## src/rtl/video_in_store_if.sv

```systemverilog
// Pixel FIFO read port and bus-master write port of video_in_store.
// wb_stb is the request valid and wb_ack its completion; wb_adr/wb_dat_o/wb_we stay stable until ack.
interface video_in_store_if;
    logic [7:0]  fifo_count;
    logic [31:0] fifo_data;
    logic        fifo_r_e;
    logic        wb_cyc;
    logic        wb_stb;
    logic        wb_we;
    logic [31:0] wb_adr;
    logic [31:0] wb_dat_o;
    logic        wb_ack;

    modport master (
        input  fifo_count, fifo_data, wb_ack,
        output fifo_r_e, wb_cyc, wb_stb, wb_we, wb_adr, wb_dat_o
    );

    modport slave (
        output fifo_count, fifo_data, wb_ack,
        input  fifo_r_e, wb_cyc, wb_stb, wb_we, wb_adr, wb_dat_o
    );
endinterface

```

## src/rtl/video_in_store.sv

```systemverilog
// Moves captured pixel words from a FIFO into a frame buffer in bursts of BURST_LEN bus writes.
// Define VIDEO_IN_STORE_DBUF_EN to ping-pong between base_addr_0 and base_addr_1 per frame.
module video_in_store #(
    parameter int BURST_LEN   = 16,
    parameter int FRAME_WORDS = 76800
) (
    input  logic             clk,
    input  logic             RST,
    input  logic             enable,
    input  logic [31:0]      base_addr_0,
    input  logic [31:0]      base_addr_1,
    video_in_store_if.master bus,
    output logic             frame_done,
    output logic             frame_idx,
    output logic [2:0]       dbg_state
);
    localparam int          BW        = $clog2(BURST_LEN);
    localparam logic [8:0]  BURST_CNT = 9'(BURST_LEN);
    localparam logic [16:0] FRAME_END = 17'(FRAME_WORDS);

    typedef enum logic [2:0] {
        S_IDLE  = 3'd0,
        S_WAIT  = 3'd1,
        S_FETCH = 3'd2,
        S_LOAD  = 3'd3,
        S_WRITE = 3'd4,
        S_DONE  = 3'd5
    } state_t;

    state_t      state_q, state_d;
    logic [16:0] wc_q, wc_d, wc_inc;
    logic        fifo_r_e_q, fifo_r_e_d;
    logic        wb_cyc_q, wb_cyc_d;
    logic        wb_stb_q, wb_stb_d;
    logic        wb_we_q, wb_we_d;
    logic [31:0] wb_adr_q, wb_adr_d;
    logic [31:0] wb_dat_q, wb_dat_d;
    logic        frame_done_q, frame_done_d;
    logic        frame_idx_q, frame_idx_d;
    logic        wbuf_q, wbuf_d;
    logic [31:0] base;
    logic        burst_end;

`ifdef VIDEO_IN_STORE_DBUF_EN
    assign base = wbuf_q ? base_addr_1 : base_addr_0;
`else
    logic unused_base_addr_1;
    assign unused_base_addr_1 = ^base_addr_1;
    assign base = base_addr_0;
`endif

    always_comb begin
        state_d      = state_q;
        wc_d         = wc_q;
        fifo_r_e_d   = 1'b0;
        wb_cyc_d     = wb_cyc_q;
        wb_stb_d     = wb_stb_q;
        wb_we_d      = wb_we_q;
        wb_adr_d     = wb_adr_q;
        wb_dat_d     = wb_dat_q;
        frame_done_d = 1'b0;
        frame_idx_d  = frame_idx_q;
        wbuf_d       = wbuf_q;
        wc_inc       = wc_q + 17'd1;
        burst_end    = (wc_inc[BW-1:0] == '0);
        case (state_q)
            S_IDLE: begin
                if (enable) begin
                    wc_d    = '0;
                    state_d = S_WAIT;
                end
            end
            S_WAIT: begin
                // Disable wins over a ready FIFO: the partial frame is dropped here.
                if (!enable) begin
                    wc_d    = '0;
                    state_d = S_IDLE;
                end else if ({1'b0, bus.fifo_count} >= BURST_CNT) begin
                    fifo_r_e_d = 1'b1;
                    wb_cyc_d   = 1'b1;
                    state_d    = S_FETCH;
                end
            end
            S_FETCH: state_d = S_LOAD;
            S_LOAD: begin
                wb_dat_d = bus.fifo_data;
                wb_adr_d = base + {13'd0, wc_q, 2'b00};
                wb_stb_d = 1'b1;
                wb_we_d  = 1'b1;
                state_d  = S_WRITE;
            end
            S_WRITE: begin
                if (bus.wb_ack) begin
                    wc_d     = wc_inc;
                    wb_stb_d = 1'b0;
                    wb_we_d  = 1'b0;
                    if (wc_inc == FRAME_END) begin
                        wb_cyc_d     = 1'b0;
                        frame_done_d = 1'b1;
                        frame_idx_d  = wbuf_q;
                        state_d      = S_DONE;
                    end else if (burst_end) begin
                        wb_cyc_d = 1'b0;
                        state_d  = S_WAIT;
                    end else begin
                        fifo_r_e_d = 1'b1;
                        state_d    = S_FETCH;
                    end
                end
            end
            S_DONE: begin
                wc_d = '0;
`ifdef VIDEO_IN_STORE_DBUF_EN
                wbuf_d = ~wbuf_q;
`endif
                state_d = enable ? S_WAIT : S_IDLE;
            end
            default: state_d = S_IDLE;
        endcase
    end

    always_ff @(posedge clk) begin
        if (RST) begin
            state_q      <= S_IDLE;
            wc_q         <= '0;
            fifo_r_e_q   <= 1'b0;
            wb_cyc_q     <= 1'b0;
            wb_stb_q     <= 1'b0;
            wb_we_q      <= 1'b0;
            wb_adr_q     <= '0;
            wb_dat_q     <= '0;
            frame_done_q <= 1'b0;
            frame_idx_q  <= 1'b0;
            wbuf_q       <= 1'b0;
        end else begin
            state_q      <= state_d;
            wc_q         <= wc_d;
            fifo_r_e_q   <= fifo_r_e_d;
            wb_cyc_q     <= wb_cyc_d;
            wb_stb_q     <= wb_stb_d;
            wb_we_q      <= wb_we_d;
            wb_adr_q     <= wb_adr_d;
            wb_dat_q     <= wb_dat_d;
            frame_done_q <= frame_done_d;
            frame_idx_q  <= frame_idx_d;
            wbuf_q       <= wbuf_d;
        end
    end

    assign bus.fifo_r_e = fifo_r_e_q;
    assign bus.wb_cyc   = wb_cyc_q;
    assign bus.wb_stb   = wb_stb_q;
    assign bus.wb_we    = wb_we_q;
    assign bus.wb_adr   = wb_adr_q;
    assign bus.wb_dat_o = wb_dat_q;
    assign frame_done   = frame_done_q;
    assign frame_idx    = frame_idx_q;
    assign dbg_state    = state_q;
endmodule

```

## src/flat_wrapper.sv

```systemverilog
// flat-port wrapper written by rule: the top's interface ports become plain ports
module video_in_store_flat 
#(
    parameter int BURST_LEN   = 16,
    parameter int FRAME_WORDS = 76800
)
  (clk, RST, enable, base_addr_0, base_addr_1, frame_done, frame_idx, dbg_state, bus_fifo_count, bus_fifo_data, bus_wb_ack, bus_fifo_r_e, bus_wb_cyc, bus_wb_stb, bus_wb_we, bus_wb_adr, bus_wb_dat_o);
  video_in_store_if bus_i ();
  input  logic clk;
  input  logic RST;
  input  logic enable;
  input  logic [31:0] base_addr_0;
  input  logic [31:0] base_addr_1;
  output logic frame_done;
  output logic frame_idx;
  output logic [2:0] dbg_state;
  input wire logic [$bits(bus_i.fifo_count)-1:0] bus_fifo_count;
  input wire logic [$bits(bus_i.fifo_data)-1:0] bus_fifo_data;
  input wire logic [$bits(bus_i.wb_ack)-1:0] bus_wb_ack;
  output wire logic [$bits(bus_i.fifo_r_e)-1:0] bus_fifo_r_e;
  output wire logic [$bits(bus_i.wb_cyc)-1:0] bus_wb_cyc;
  output wire logic [$bits(bus_i.wb_stb)-1:0] bus_wb_stb;
  output wire logic [$bits(bus_i.wb_we)-1:0] bus_wb_we;
  output wire logic [$bits(bus_i.wb_adr)-1:0] bus_wb_adr;
  output wire logic [$bits(bus_i.wb_dat_o)-1:0] bus_wb_dat_o;
  assign bus_i.fifo_count = bus_fifo_count;
  assign bus_i.fifo_data = bus_fifo_data;
  assign bus_i.wb_ack = bus_wb_ack;
  assign bus_fifo_r_e = bus_i.fifo_r_e;
  assign bus_wb_cyc = bus_i.wb_cyc;
  assign bus_wb_stb = bus_i.wb_stb;
  assign bus_wb_we = bus_i.wb_we;
  assign bus_wb_adr = bus_i.wb_adr;
  assign bus_wb_dat_o = bus_i.wb_dat_o;
  video_in_store #(.BURST_LEN(BURST_LEN), .FRAME_WORDS(FRAME_WORDS)) u_core (.clk(clk), .RST(RST), .enable(enable), .base_addr_0(base_addr_0), .base_addr_1(base_addr_1), .bus(bus_i), .frame_done(frame_done), .frame_idx(frame_idx), .dbg_state(dbg_state));
endmodule
```

## config.mk

```make
export PLATFORM = ihp-sg13g2
export DESIGN_NAME = video_in_store_flat
export DESIGN_NICKNAME = d
export VERILOG_FILES = /design/src/rtl/video_in_store_if.sv /design/src/rtl/video_in_store.sv /design/src/flat_wrapper.sv
export SDC_FILE = /design/constraint.sdc
export NUM_CORES = 1
export LEC_CHECK = 0
export ABC_CLOCK_PERIOD_IN_PS = 2100
export BUFFER_PORTS_ARGS = -buffer_cell sg13g2_buf_4
export CORE_MARGIN = 30
export CORE_UTILIZATION = 54
export CTS_BUF_LIST = sg13g2_buf_4
export DETAILED_ROUTE_END_ITERATION = 8
export GPL_ROUTABILITY_DRIVEN = 0
export PLACE_DENSITY = 0.83
export SKIP_CTS_REPAIR_TIMING = 1
export SLEW_MARGIN = 10
export SYNTH_ARGS = -nofsm -noshare
export SYNTH_HDL_FRONTEND = slang
export SYNTH_SLANG_ARGS = --single-unit
```

## constraint.sdc

```tcl
create_clock -name clk -period 2.1 [get_ports clk]
set_clock_uncertainty 0.15 [all_clocks]
set_input_delay 0.315 -clock clk [delete_from_list [all_inputs] [get_ports clk]]
set_output_delay 0.315 -clock clk [all_outputs]
set_load 0.02 [all_outputs]
```

## ihp-sg13g2_excerpts/config.mk

```make
# Some lines of ihp-sg13g2/config.mk
# The design's config.mk overrides what is set with ?=.
export DONT_USE_CELLS += \
sg13g2_lgcp_1 \
sg13g2_sighold \
sg13g2_slgcp_1 \
sg13g2_dfrbp_2
export IO_PLACER_V ?= Metal2
export IO_PLACER_H ?= Metal3
export CORE_MARGIN ?= 17.5
export PLACE_DENSITY ?= 0.65
export MIN_ROUTING_LAYER    ?= Metal2
export MAX_ROUTING_LAYER    ?= Metal5
```

## ihp-sg13g2_excerpts/tech.lef

```lef
# Some lines of ihp-sg13g2/lef/sg13g2_tech.lef
LAYER Metal1
  TYPE ROUTING ;
  DIRECTION HORIZONTAL ;
  PITCH 0.42 ;
  WIDTH 0.16 ;
END Metal1
LAYER Metal2
  TYPE ROUTING ;
  DIRECTION VERTICAL ;
  PITCH 0.48 ;
  WIDTH 0.20 ;
END Metal2
LAYER Metal3
  TYPE ROUTING ;
  DIRECTION HORIZONTAL ;
  PITCH 0.42 ;
  WIDTH 0.20 ;
END Metal3
LAYER Metal4
  TYPE ROUTING ;
  DIRECTION VERTICAL ;
  PITCH 0.48 ;
  WIDTH 0.20 ;
END Metal4
LAYER Metal5
  TYPE ROUTING ;
  DIRECTION HORIZONTAL ;
  PITCH 0.42 ;
  WIDTH 0.20 ;
END Metal5
# Some lines of ihp-sg13g2/lef/sg13g2_stdcell.lef
SITE CoreSite
  CLASS CORE ;
  SIZE 0.48 BY 3.78 ;
END CoreSite
```

## ihp-sg13g2_excerpts/setRC.tcl

```tcl
# Some lines of ihp-sg13g2/setRC.tcl
# Resistance in kohm and capacitance in pF, per um of wire. Final timing uses extracted values instead.
set_layer_rc -layer Metal2 -resistance 2.53519E-03 -capacitance 1.69121E-04
set_layer_rc -layer Metal3 -resistance 1.54329E-03 -capacitance 1.82832E-04
set_layer_rc -layer Metal4 -resistance 6.31424E-04 -capacitance 1.66454E-04
set_layer_rc -layer Metal5 -resistance 6.84051E-04 -capacitance 8.57431E-05
set_wire_rc -signal -resistance 2.07259E-03 -capacitance 1.73072E-04
set_wire_rc -clock -resistance 2.48603E-03 -capacitance 1.44812E-04
```

## ihp-sg13g2_excerpts/cells.lib

```liberty
/* An excerpt, not the whole library; the values are those that the flow read. It holds, for a
   selection of cell families, the type with the most total area after synthesis. It also covers
   part of the worst setup path after synthesis. Some of that path's arcs have their delay table,
   with only the index points near the path's slews and loads. Where several tables fit an arc's
   edges, the slowest sets its delay; tables that set no delay on this path are left out. The other
   tables are samples, cut to their first index points. Other cells, attributes and tables are
   omitted. */
/* ihp-sg13g2/lib/sg13g2_stdcell_typ_1p20V_25C.lib */
library (sg13g2_stdcell_typ_1p20V_25C) {
  delay_model : table_lookup;
  capacitive_load_unit (1,pf);
  leakage_power_unit : "1pW";
  time_unit : "1ns";
  voltage_unit : "1V";
  nom_temperature : 25;
  nom_voltage : 1.2;
  operating_conditions (sg13g2_stdcell_typ_1p20V_25C) {
    process : 1;
    temperature : 25;
    voltage : 1.2;
  }
  lu_table_template (TIMING_DELAY_7x7ds1) {
    variable_1 : input_net_transition;
    variable_2 : total_output_net_capacitance;
  }
  power_lut_template (passive_POWER_7x1ds1) {
    variable_1 : input_transition_time;
  }
  cell (sg13g2_a21oi_1) {
    area : 9.072;
    cell_leakage_power : 114.477;
    pin (Y) {
      direction : "output";
      function : "!((A1*A2)+B1)";
    }
    pin (A1) {
      direction : "input";
      capacitance : 0.00301392;
      rise_capacitance : 0.00298592;
      fall_capacitance : 0.00304192;
    }
    pin (A2) {
      direction : "input";
      capacitance : 0.00304949;
      rise_capacitance : 0.00309582;
      fall_capacitance : 0.00300316;
    }
    pin (B1) {
      direction : "input";
      capacitance : 0.00287829;
      rise_capacitance : 0.0029488;
      fall_capacitance : 0.00280779;
    }
  }
  cell (sg13g2_a22oi_1) {
    area : 10.8486;
    pin (Y) {
      direction : "output";
      function : "!((A1*A2)+(B1*B2))";
      timing () {
        related_pin : "A2";
        timing_sense : negative_unate;
        timing_type : combinational;
        when : "(A1 * B1)";
        cell_fall (TIMING_DELAY_7x7ds1) {
          index_1 ("0.0186, 0.0966");
          index_2 ("0.001, 0.0234");
          values ( \
            "0.0483823, 0.143352", \
            "0.0785711, 0.180684" \
          );
        }
      }
    }
    pin (A1) {
      direction : "input";
      capacitance : 0.00310361;
      rise_capacitance : 0.00308057;
      fall_capacitance : 0.00312665;
    }
    pin (A2) {
      direction : "input";
      capacitance : 0.00309569;
      rise_capacitance : 0.00314706;
      fall_capacitance : 0.00304433;
    }
    pin (B1) {
      direction : "input";
      capacitance : 0.00303787;
      rise_capacitance : 0.00317505;
      fall_capacitance : 0.0029007;
    }
    pin (B2) {
      direction : "input";
      capacitance : 0.00301539;
      rise_capacitance : 0.00307879;
      fall_capacitance : 0.002952;
    }
  }
  cell (sg13g2_buf_8) {
    area : 23.5872;
    pin (X) {
      direction : "output";
      function : "A";
      timing () {
        related_pin : "A";
        timing_sense : positive_unate;
        timing_type : combinational;
        cell_rise (TIMING_DELAY_7x7ds1) {
          index_1 ("0.0186, 0.0966, 0.174");
          index_2 ("0.001, 0.1872");
          values ( \
            "0.0558704, 0.128711", \
            "0.0936785, 0.167695", \
            "0.118276, 0.194256" \
          );
        }
      }
    }
    pin (A) {
      direction : "input";
      capacitance : 0.00856578;
      rise_capacitance : 0.00870885;
      fall_capacitance : 0.00842272;
    }
  }
  cell (sg13g2_dfrbpq_1) {
    area : 48.9888;
    cell_leakage_power : 510.516;
    pin (Q) {
      direction : "output";
      function : "IQ";
    }
    pin (CLK) {
      direction : "input";
      capacitance : 0.00276968;
      rise_capacitance : 0.00296935;
      fall_capacitance : 0.00253673;
      internal_power () {
        rise_power (passive_POWER_7x1ds1) {
          index_1 ("0.0186, 0.0966, 0.174");
          values ( \
            "0.0110468, 0.0106605, 0.0106869" \
          );
        }
      }
    }
    pin (D) {
      direction : "input";
      capacitance : 0.00141962;
      rise_capacitance : 0.00140953;
      fall_capacitance : 0.00142972;
    }
    pin (RESET_B) {
      direction : "input";
      capacitance : 0.00508666;
      rise_capacitance : 0.00509659;
      fall_capacitance : 0.00507838;
    }
    ff (IQ,IQN) {
      clear : "RESET_B'";
      clocked_on : "CLK";
      next_state : "D";
    }
  }
  cell (sg13g2_nand2_1) {
    area : 7.2576;
    cell_leakage_power : 81.2456;
    pin (Y) {
      direction : "output";
      function : "!(A*B)";
    }
    pin (A) {
      direction : "input";
      capacitance : 0.00288593;
      rise_capacitance : 0.00292764;
      fall_capacitance : 0.00284422;
    }
    pin (B) {
      direction : "input";
      capacitance : 0.00297812;
      rise_capacitance : 0.00309603;
      fall_capacitance : 0.0028602;
    }
  }
  cell (sg13g2_nand3_1) {
    area : 9.072;
    pin (Y) {
      direction : "output";
      function : "!(A*B*C)";
      timing () {
        related_pin : "A";
        timing_sense : negative_unate;
        timing_type : combinational;
        cell_fall (TIMING_DELAY_7x7ds1) {
          index_1 ("0.0186, 0.0966");
          index_2 ("0.001, 0.0234");
          values ( \
            "0.0439296, 0.180243", \
            "0.0694206, 0.217081" \
          );
        }
      }
    }
    pin (A) {
      direction : "input";
      capacitance : 0.00287977;
      rise_capacitance : 0.00291574;
      fall_capacitance : 0.0028438;
    }
    pin (B) {
      direction : "input";
      capacitance : 0.00300949;
      rise_capacitance : 0.00311491;
      fall_capacitance : 0.00290407;
    }
    pin (C) {
      direction : "input";
      capacitance : 0.00297917;
      rise_capacitance : 0.00310025;
      fall_capacitance : 0.00285809;
    }
  }
  cell (sg13g2_o21ai_1) {
    area : 9.072;
    cell_leakage_power : 126.64;
    pin (Y) {
      direction : "output";
      function : "!((A1+A2)*B1)";
      timing () {
        related_pin : "A1";
        timing_sense : negative_unate;
        timing_type : combinational;
        cell_rise (TIMING_DELAY_7x7ds1) {
          index_1 ("0.0966, 0.174");
          index_2 ("0.001, 0.0234, 0.039");
          values ( \
            "0.0953483, 0.256032, 0.363672", \
            "0.113884, 0.283765, 0.391799" \
          );
        }
      }
    }
    pin (A1) {
      direction : "input";
      capacitance : 0.00337155;
      rise_capacitance : 0.00346418;
      fall_capacitance : 0.00327892;
    }
    pin (A2) {
      direction : "input";
      capacitance : 0.0033406;
      rise_capacitance : 0.00352754;
      fall_capacitance : 0.00315366;
    }
    pin (B1) {
      direction : "input";
      capacitance : 0.00320963;
      rise_capacitance : 0.00329962;
      fall_capacitance : 0.00311964;
    }
  }
}
```

### Word-level counts from Yosys, hierarchy flattened

Index checks and enable logic that the tools add are counted.

* flip-flop bits (word level): 88
* bits of input ports: 108
* output and inout port bits: 73

* $add $sub $neg: 2
* magnitude comparators: 1
* equal/unequal tests: 13
* muxes and demuxes: 27
* bitwise operators: 2
* reductions and logical operators: 10

Operator list (number)
* case mux 17 bit (4 select lines): 1
* 2-to-1 mux 17 bit: 3
* adder 32 x 19 -> 32 bit: 1
* case mux 3 bit (6 select lines): 1
* adder 17 x 1 -> 17 bit, second input constant: 1
* == test 17 bit, second input constant: 1
* 2-to-1 mux 3 bit: 5
* 2-to-1 mux 1 bit: 13
* >= comparator 8 x 5 -> 1 bit, second input constant: 1
* != test 2 bit, second input constant: 4
* == test 3 x 2 -> 1 bit, second input constant: 2
* == test 3 bit, second input constant: 2
* case mux 1 bit (2 select lines): 3
* AND reduction 5 bit: 1
* logical NOT 4 bit: 1
* AND reduction 4 bit: 1
* nonzero test 2 bit: 2
* nonzero test 4 bit: 1
* == test 3 x 1 -> 1 bit, second input constant: 1
* logical NOT 3 bit: 1
* != test 3 x 1 -> 1 bit, second input constant: 1
* != test 3 x 2 -> 1 bit, second input constant: 1
* AND reduction 3 bit: 1
* OR reduction 3 bit: 1
* other kinds (4): 5

### Logic depth before layout (Yosys ltp)

* depth after elaboration: 6
* mapped depth: 12
* mapped depth without buffers: 9

### Worst setup path before layout

OpenSTA, ideal clock, no wires.

* kind: input port to flip-flop
* start: in base_addr_0[3]
* end: reg u_core.wb_adr_q[30] (netlist: u_core.bus.wb_adr[30])
* setup time: 126 ps
* arrival time: 1546 ps
* slack: 277 ps
* cell stages on the path: 11
* path buffers: 2
* cells stage by stage: a22oi_1 > o21ai_1 > a21oi_1 > o21ai_1 > buf_4 > nand3_1 > a21o_1 > a21oi_2 > buf_8 > a21oi_1 > nor3_2

* word-level cells in the longest chain between the ends: 1

RTL lines
* from (decl): RTL line flat_wrapper.sv:12 `input logic [31:0] base_addr_0;`
* adder 32 x 19 -> 32 bit: RTL line video_in_store.sv:87 `wb_adr_d = base + {13'd0, wc_q, 2'b00};`
* to (signal assigned): RTL line video_in_store.sv:142 `wb_adr_q <= wb_adr_d;`
* to (decl): RTL line video_in_store.sv:36 `logic [31:0] wb_adr_q, wb_adr_d;`

No other way between the ends.
A chain may end at the register's enable or synchronous reset.

### Worst setup path in the final report

* start: reg u_core.wc_q[1]
* end: reg u_core.wb_adr_q[23] (netlist: u_core.bus.wb_adr[23])

* word-level cells in the longest chain between the ends: 1

RTL lines
* from (decl): RTL line video_in_store.sv:31 `logic [16:0] wc_q, wc_d, wc_inc;`
* from (signal assigned): RTL line video_in_store.sv:137 `wc_q <= wc_d;`
* adder 32 x 19 -> 32 bit: RTL line video_in_store.sv:87

No other way between the ends.

### Use of the excerpt's cells after synthesis

Cells by type
* dfrbpq_1: number 88, total area 4311.0 um^2
* nand2_1: number 118, total area 856.4 um^2
* a21oi_1: number 78, total area 707.6 um^2
* o21ai_1: number 45, total area 408.2 um^2
* nand3_1: number 33, total area 299.4 um^2
* a22oi_1: number 12, total area 130.2 um^2
* buf_8: number 3, total area 70.8 um^2
* other types (25): number 272, total area 2665.4 um^2
* all cells: number 649, total area 9448.9 um^2

### Slew, load and delay along the worst setup path after synthesis

OpenSTA, ideal clock, no wires.

* kind: input port to flip-flop
* input arrival: 0.3150 ns

Arcs
* a22oi_1: pins A2->Y, transitions rise->fall, slew at the input 0.0000 ns, fanout 2, load capacitance 0.0060 pF, cell delay 0.0620 ns
* o21ai_1: pins A2->Y, transitions fall->rise, slew at the input 0.0622 ns, fanout 3, load capacitance 0.0089 pF, cell delay 0.1318 ns
* a21oi_1: pins A1->Y, transitions rise->fall, slew at the input 0.1274 ns, fanout 4, load capacitance 0.0127 pF, cell delay 0.1358 ns
* o21ai_1: pins A1->Y, transitions fall->rise, slew at the input 0.1066 ns, fanout 1, load capacitance 0.0039 pF, cell delay 0.1184 ns
* buf_4: pins A->X, transitions rise->rise, slew at the input 0.0863 ns, fanout 6, load capacitance 0.0185 pF, cell delay 0.1216 ns
* nand3_1: pins A->Y, transitions rise->fall, slew at the input 0.0383 ns, fanout 5, load capacitance 0.0146 pF, cell delay 0.1346 ns
* a21o_1: pins A1->X, transitions fall->fall, slew at the input 0.1496 ns, fanout 3, load capacitance 0.0116 pF, cell delay 0.1668 ns
* a21oi_2: pins A2->Y, transitions fall->rise, slew at the input 0.0532 ns, fanout 3, load capacitance 0.0138 pF, cell delay 0.1015 ns
* buf_8: pins A->X, transitions rise->rise, slew at the input 0.0971 ns, fanout 10, load capacitance 0.0373 pF, cell delay 0.1082 ns
* a21oi_1: pins A1->Y, transitions rise->fall, slew at the input 0.0352 ns, fanout 1, load capacitance 0.0058 pF, cell delay 0.0667 ns
* nor3_2: pins A->Y, transitions fall->rise, slew at the input 0.0566 ns, fanout 1, load capacitance 0.0014 pF, cell delay 0.0839 ns

* arrival time: 1.5463 ns
* data required time: 1.8235 ns
* slack: 0.2772 ns

==> impl_metrics.csv <==
group,metric,value,unit
run_status,status,"complete, but fails checks",
run_status,violations,"fanout limit",
floorplanning,die-area,37000,sq um
grt,grt_max_degree,17,
floorplanning,placeable_core_area,17000,sq um
sta,drv_fanout,1,
sta,maxSlewHeadroom,86.8,%
yosys,netlist_top_cells_count,"sg13g2_nand2_1 (118), sg13g2_dfrbpq_1 (88), sg13g2_a21oi_1 (78), sg13g2_nor2_1 (54), sg13g2_buf_1 (52)",
sta,holdWs,0.0287,ns
yosys,synth_xor_area_share,6.14,%
clocking,cts_tree,"done",
grt,first_global_vias,5130,
yosys,multiplexer_share_of_the_synthesized_area,0.384,%
detailed_routing,wl_cell,25.2,microns
final_layout,antenna_cells,0,
yosys,syn_avg_cell_area,14.6,sq um
yosys,share_of_the_synthesized_area_in_the_top_cell_type,45.6,%
setup_path,cp_max_fo,4,
setup_path,critical_path.reg2reg.startpoint,"u_core.wc_q[1]",
sta,timing.final.ws_setup,0.104,ns
yosys,post_synthesis_instance_area,9450,sq um
sta,worst_slew_pin_slew,0.331,ns
yosys,synth_compound_area_share,14.6,%
min_path,hold_path_class,"in -> reg",
detailed_routing,wirelength,22900,microns
clocking,clock_transition_at_the_register_clock_pins_on_the_worst_setup_and_hold_paths_after_cts,0.05,ns
place,place_ws,-0.0158,ns
yosys,synthSimpleGateAreaFrac,26.8,%
setup_path,critPathArrivalTime,2.02,ns
detailed_routing,router_iterations_before_antenna_repair,4,
setup_path,crit_required,2.12,ns
floorplanning,start_util,55.7,%
grt,grt_antenna_before_repair,0,
yosys,postSynthRegisterBits,88,
final_layout,drive_gt1_share,19.3,%
yosys,synth.yosys.seq_area_share,45.6,%
clocking,clk_root_buf,"sg13g2_buf_4",
floorplanning,std_cell_rows,34,
sta,timing.final.hold_violations,0,
place,placement.io_buffers,143,
setup_path,crit_path_start_kind,"flip-flop",
detailed_routing,route.detailed.drc,0,
sta,report.final.slew_viol_count,0,
min_path,hold_path.startpoint,"RST",
setup_path,worstSetupStartpoint,"u_core.wc_q[1]",
grt,track_usage,8.24,%
pwr,peak_vdd_ir,0.0135,V
sta,setup_violations,0,
clocking,clkLatencyLatePin,0.29,ns
pwr,power-per-cell-area,289,nW/um^2
grt,grt_pass1_wl,34800,microns
sta,final.period_utilization,95.0,%
final_layout,final.fill_count,790,
yosys,synth_cell_types,32,
run,max_cap_viols,0,
detailed_routing,postRouteAntennaNets,0,
detailed_routing,vias,5189,
detailed_routing,drt_first_iter_violations,311,
clocking,ctsLongestPathBuffers,2,
place,dp_hpwl,19100,microns
setup_path,ws_path_type,"reg -> reg",
floorplanning,chipHeight,192,microns
clocking,cts_sink_cnt,88,
sta,setup_repair_after_global_routing_missed_its_margin,"false",
final_layout,syn_to_final_growth,31.7,%
floorplanning,floorplan.die.width,192,microns
final_layout,fin_nets,1011,
clocking,cts_buffers,17,
grt,grt_remaining_overflow,0,
yosys,dominantRegCellSynth,"sg13g2_dfrbpq_1",
yosys,synth_most_common_cell,"sg13g2_nand2_1",
setup_path,cp-end-kind,"flip-flop",
yosys,synth_comb_area_leader,"simple AND/OR/NAND/NOR gates",
clocking,cts.htree.levels,4,
yosys,post_synth_inst_count,649,
sta,timing.fmax,0.501,GHz
yosys,synth_warnings,1,
pwr,total_leakage_power,0.360,uW
sta,timing.final.crit_period,2.00,ns
detailed_routing,via_per_inst,5.71,
floorplanning,tapCellCount,0,
floorplanning,io_pins,181,
yosys,synth_area_leader_cell,"sg13g2_dfrbpq_1",
yosys,post_synth_main_area_contributors,"sg13g2_dfrbpq_1 (46%), sg13g2_nand2_1 (9.1%), sg13g2_a21oi_1 (7.5%)",
-- worst max-delay path, stage by stage, from the launching register on --
cell	delay, ns
sg13g2_dfrbpq_1	0.23
sg13g2_a22oi_1	0.11
sg13g2_o21ai_1	0.22
sg13g2_a21oi_2	0.13
sg13g2_o21ai_1	0.21
sg13g2_nand3_1	0.17
sg13g2_buf_2	0.13
sg13g2_a21oi_1	0.11
sg13g2_o21ai_1	0.15
sg13g2_o21ai_1	0.11
sg13g2_and4_1	0.16
-- worst paths after layout --
check / to / slack [ns] / cells past startpoint
max reg2reg: u_core.bus.wb_adr[23] / 0.10 / 10
min: u_core.bus.wb_cyc / 0.03 / 2
min reg2reg: u_core.bus.wb_adr[17] / 0.15 / 2
max: u_core.bus.wb_adr[23] / 0.10 / 10
-- where the power goes --
part | total (uW) | switching (uW) | internal, uW
clock network | 704 | 396 | 307
registers | 2370 | 26.3 | 2340
logic | 523 | 300 | 223
total | 3600 | 722 | 2870
-- cell families after synthesis --
group           Yosys count
simple gates            299
compound gates          145
flops                    88
buf+inv                  73
xor+xnor                 40
mux                       2
other cells               2
-- cell type report --
| class | instances | area [sq um] | area share (%) |
|---|---|---|---|
| tie cells | 89 | 646 | 5.19 |
| repair buffers | 209 | 2580 | 20.7 |
| clock buffers | 17 | 247 | 1.98 |
| flip-flops and latches | 88 | 4310 | 34.7 |
| inverters | 12 | 65.3 | 0.525 |
| multi-input cells | 486 | 4550 | 36.6 |
| clock inverters | 8 | 43.5 | 0.350 |
-- sequential cells by signal (all words and copies together) (netlist names) --
name,count
u_core.frame_done,1
u_core.bus.wb_cyc,1
u_core.bus.wb_adr,32
u_core.bus.wb_dat_o,32
u_core.bus.wb_stb,1
u_core.bus.fifo_r_e,1
u_core.wc_q,17
u_core.dbg_state,3
-- layout by cell type, fill, tap and decap left out, types with 8 or more instances in the layout --
| master | instances |
|---|---|
| sg13g2_inv_1 | 20 |
| sg13g2_tiehi | 88 |
| sg13g2_a21oi_1 | 76 |
| sg13g2_xnor2_1 | 23 |
| sg13g2_buf_4 | 160 |
| sg13g2_nor2_1 | 54 |
| sg13g2_and2_1 | 10 |
| sg13g2_and4_1 | 8 |
| sg13g2_nor3_1 | 20 |
| sg13g2_nand4_1 | 10 |
| sg13g2_a22oi_1 | 12 |
| sg13g2_buf_1 | 60 |
| sg13g2_dfrbpq_1 | 87 |
| sg13g2_nand3_1 | 33 |
| sg13g2_nand2b_1 | 9 |
| sg13g2_xor2_1 | 17 |
| sg13g2_nand2_1 | 118 |
| sg13g2_o21ai_1 | 45 |
-- through the flow --
stage / TNS, ns / power (uW) / instance area (sq um) / utilization [%] / cells
2_1_floorplan: 0 / 2680 / 10100 / - / 736
3_3_place_gp: 0 / 2900 / 12000 / 71.0 / 872
4_1_cts: 0 / 3610 / 12300 / 72.7 / 897
3_5_place_dp: -0.0320 / 2920 / 12000 / 71.0 / 872
5_1_grt: 0 / 3720 / 12400 / 73.4 / 909
6_report: 0 / 3600 / 12400 / 73.4 / 909
-- layer usage --
layer | share of wire (%) | vias to the layer above | wire (microns) | global-route usage (%)
Metal1 | - | 2684 | - | -
Metal2 | 55 | 2350 | 12600 | 22.0
Metal3 | 42 | 151 | 9600 | 12.1
Metal4 | 2.9 | 4 | 664 | 0
Metal5 | 0.052 | - | 12 | 0
(Power assumes the default switching activity.)
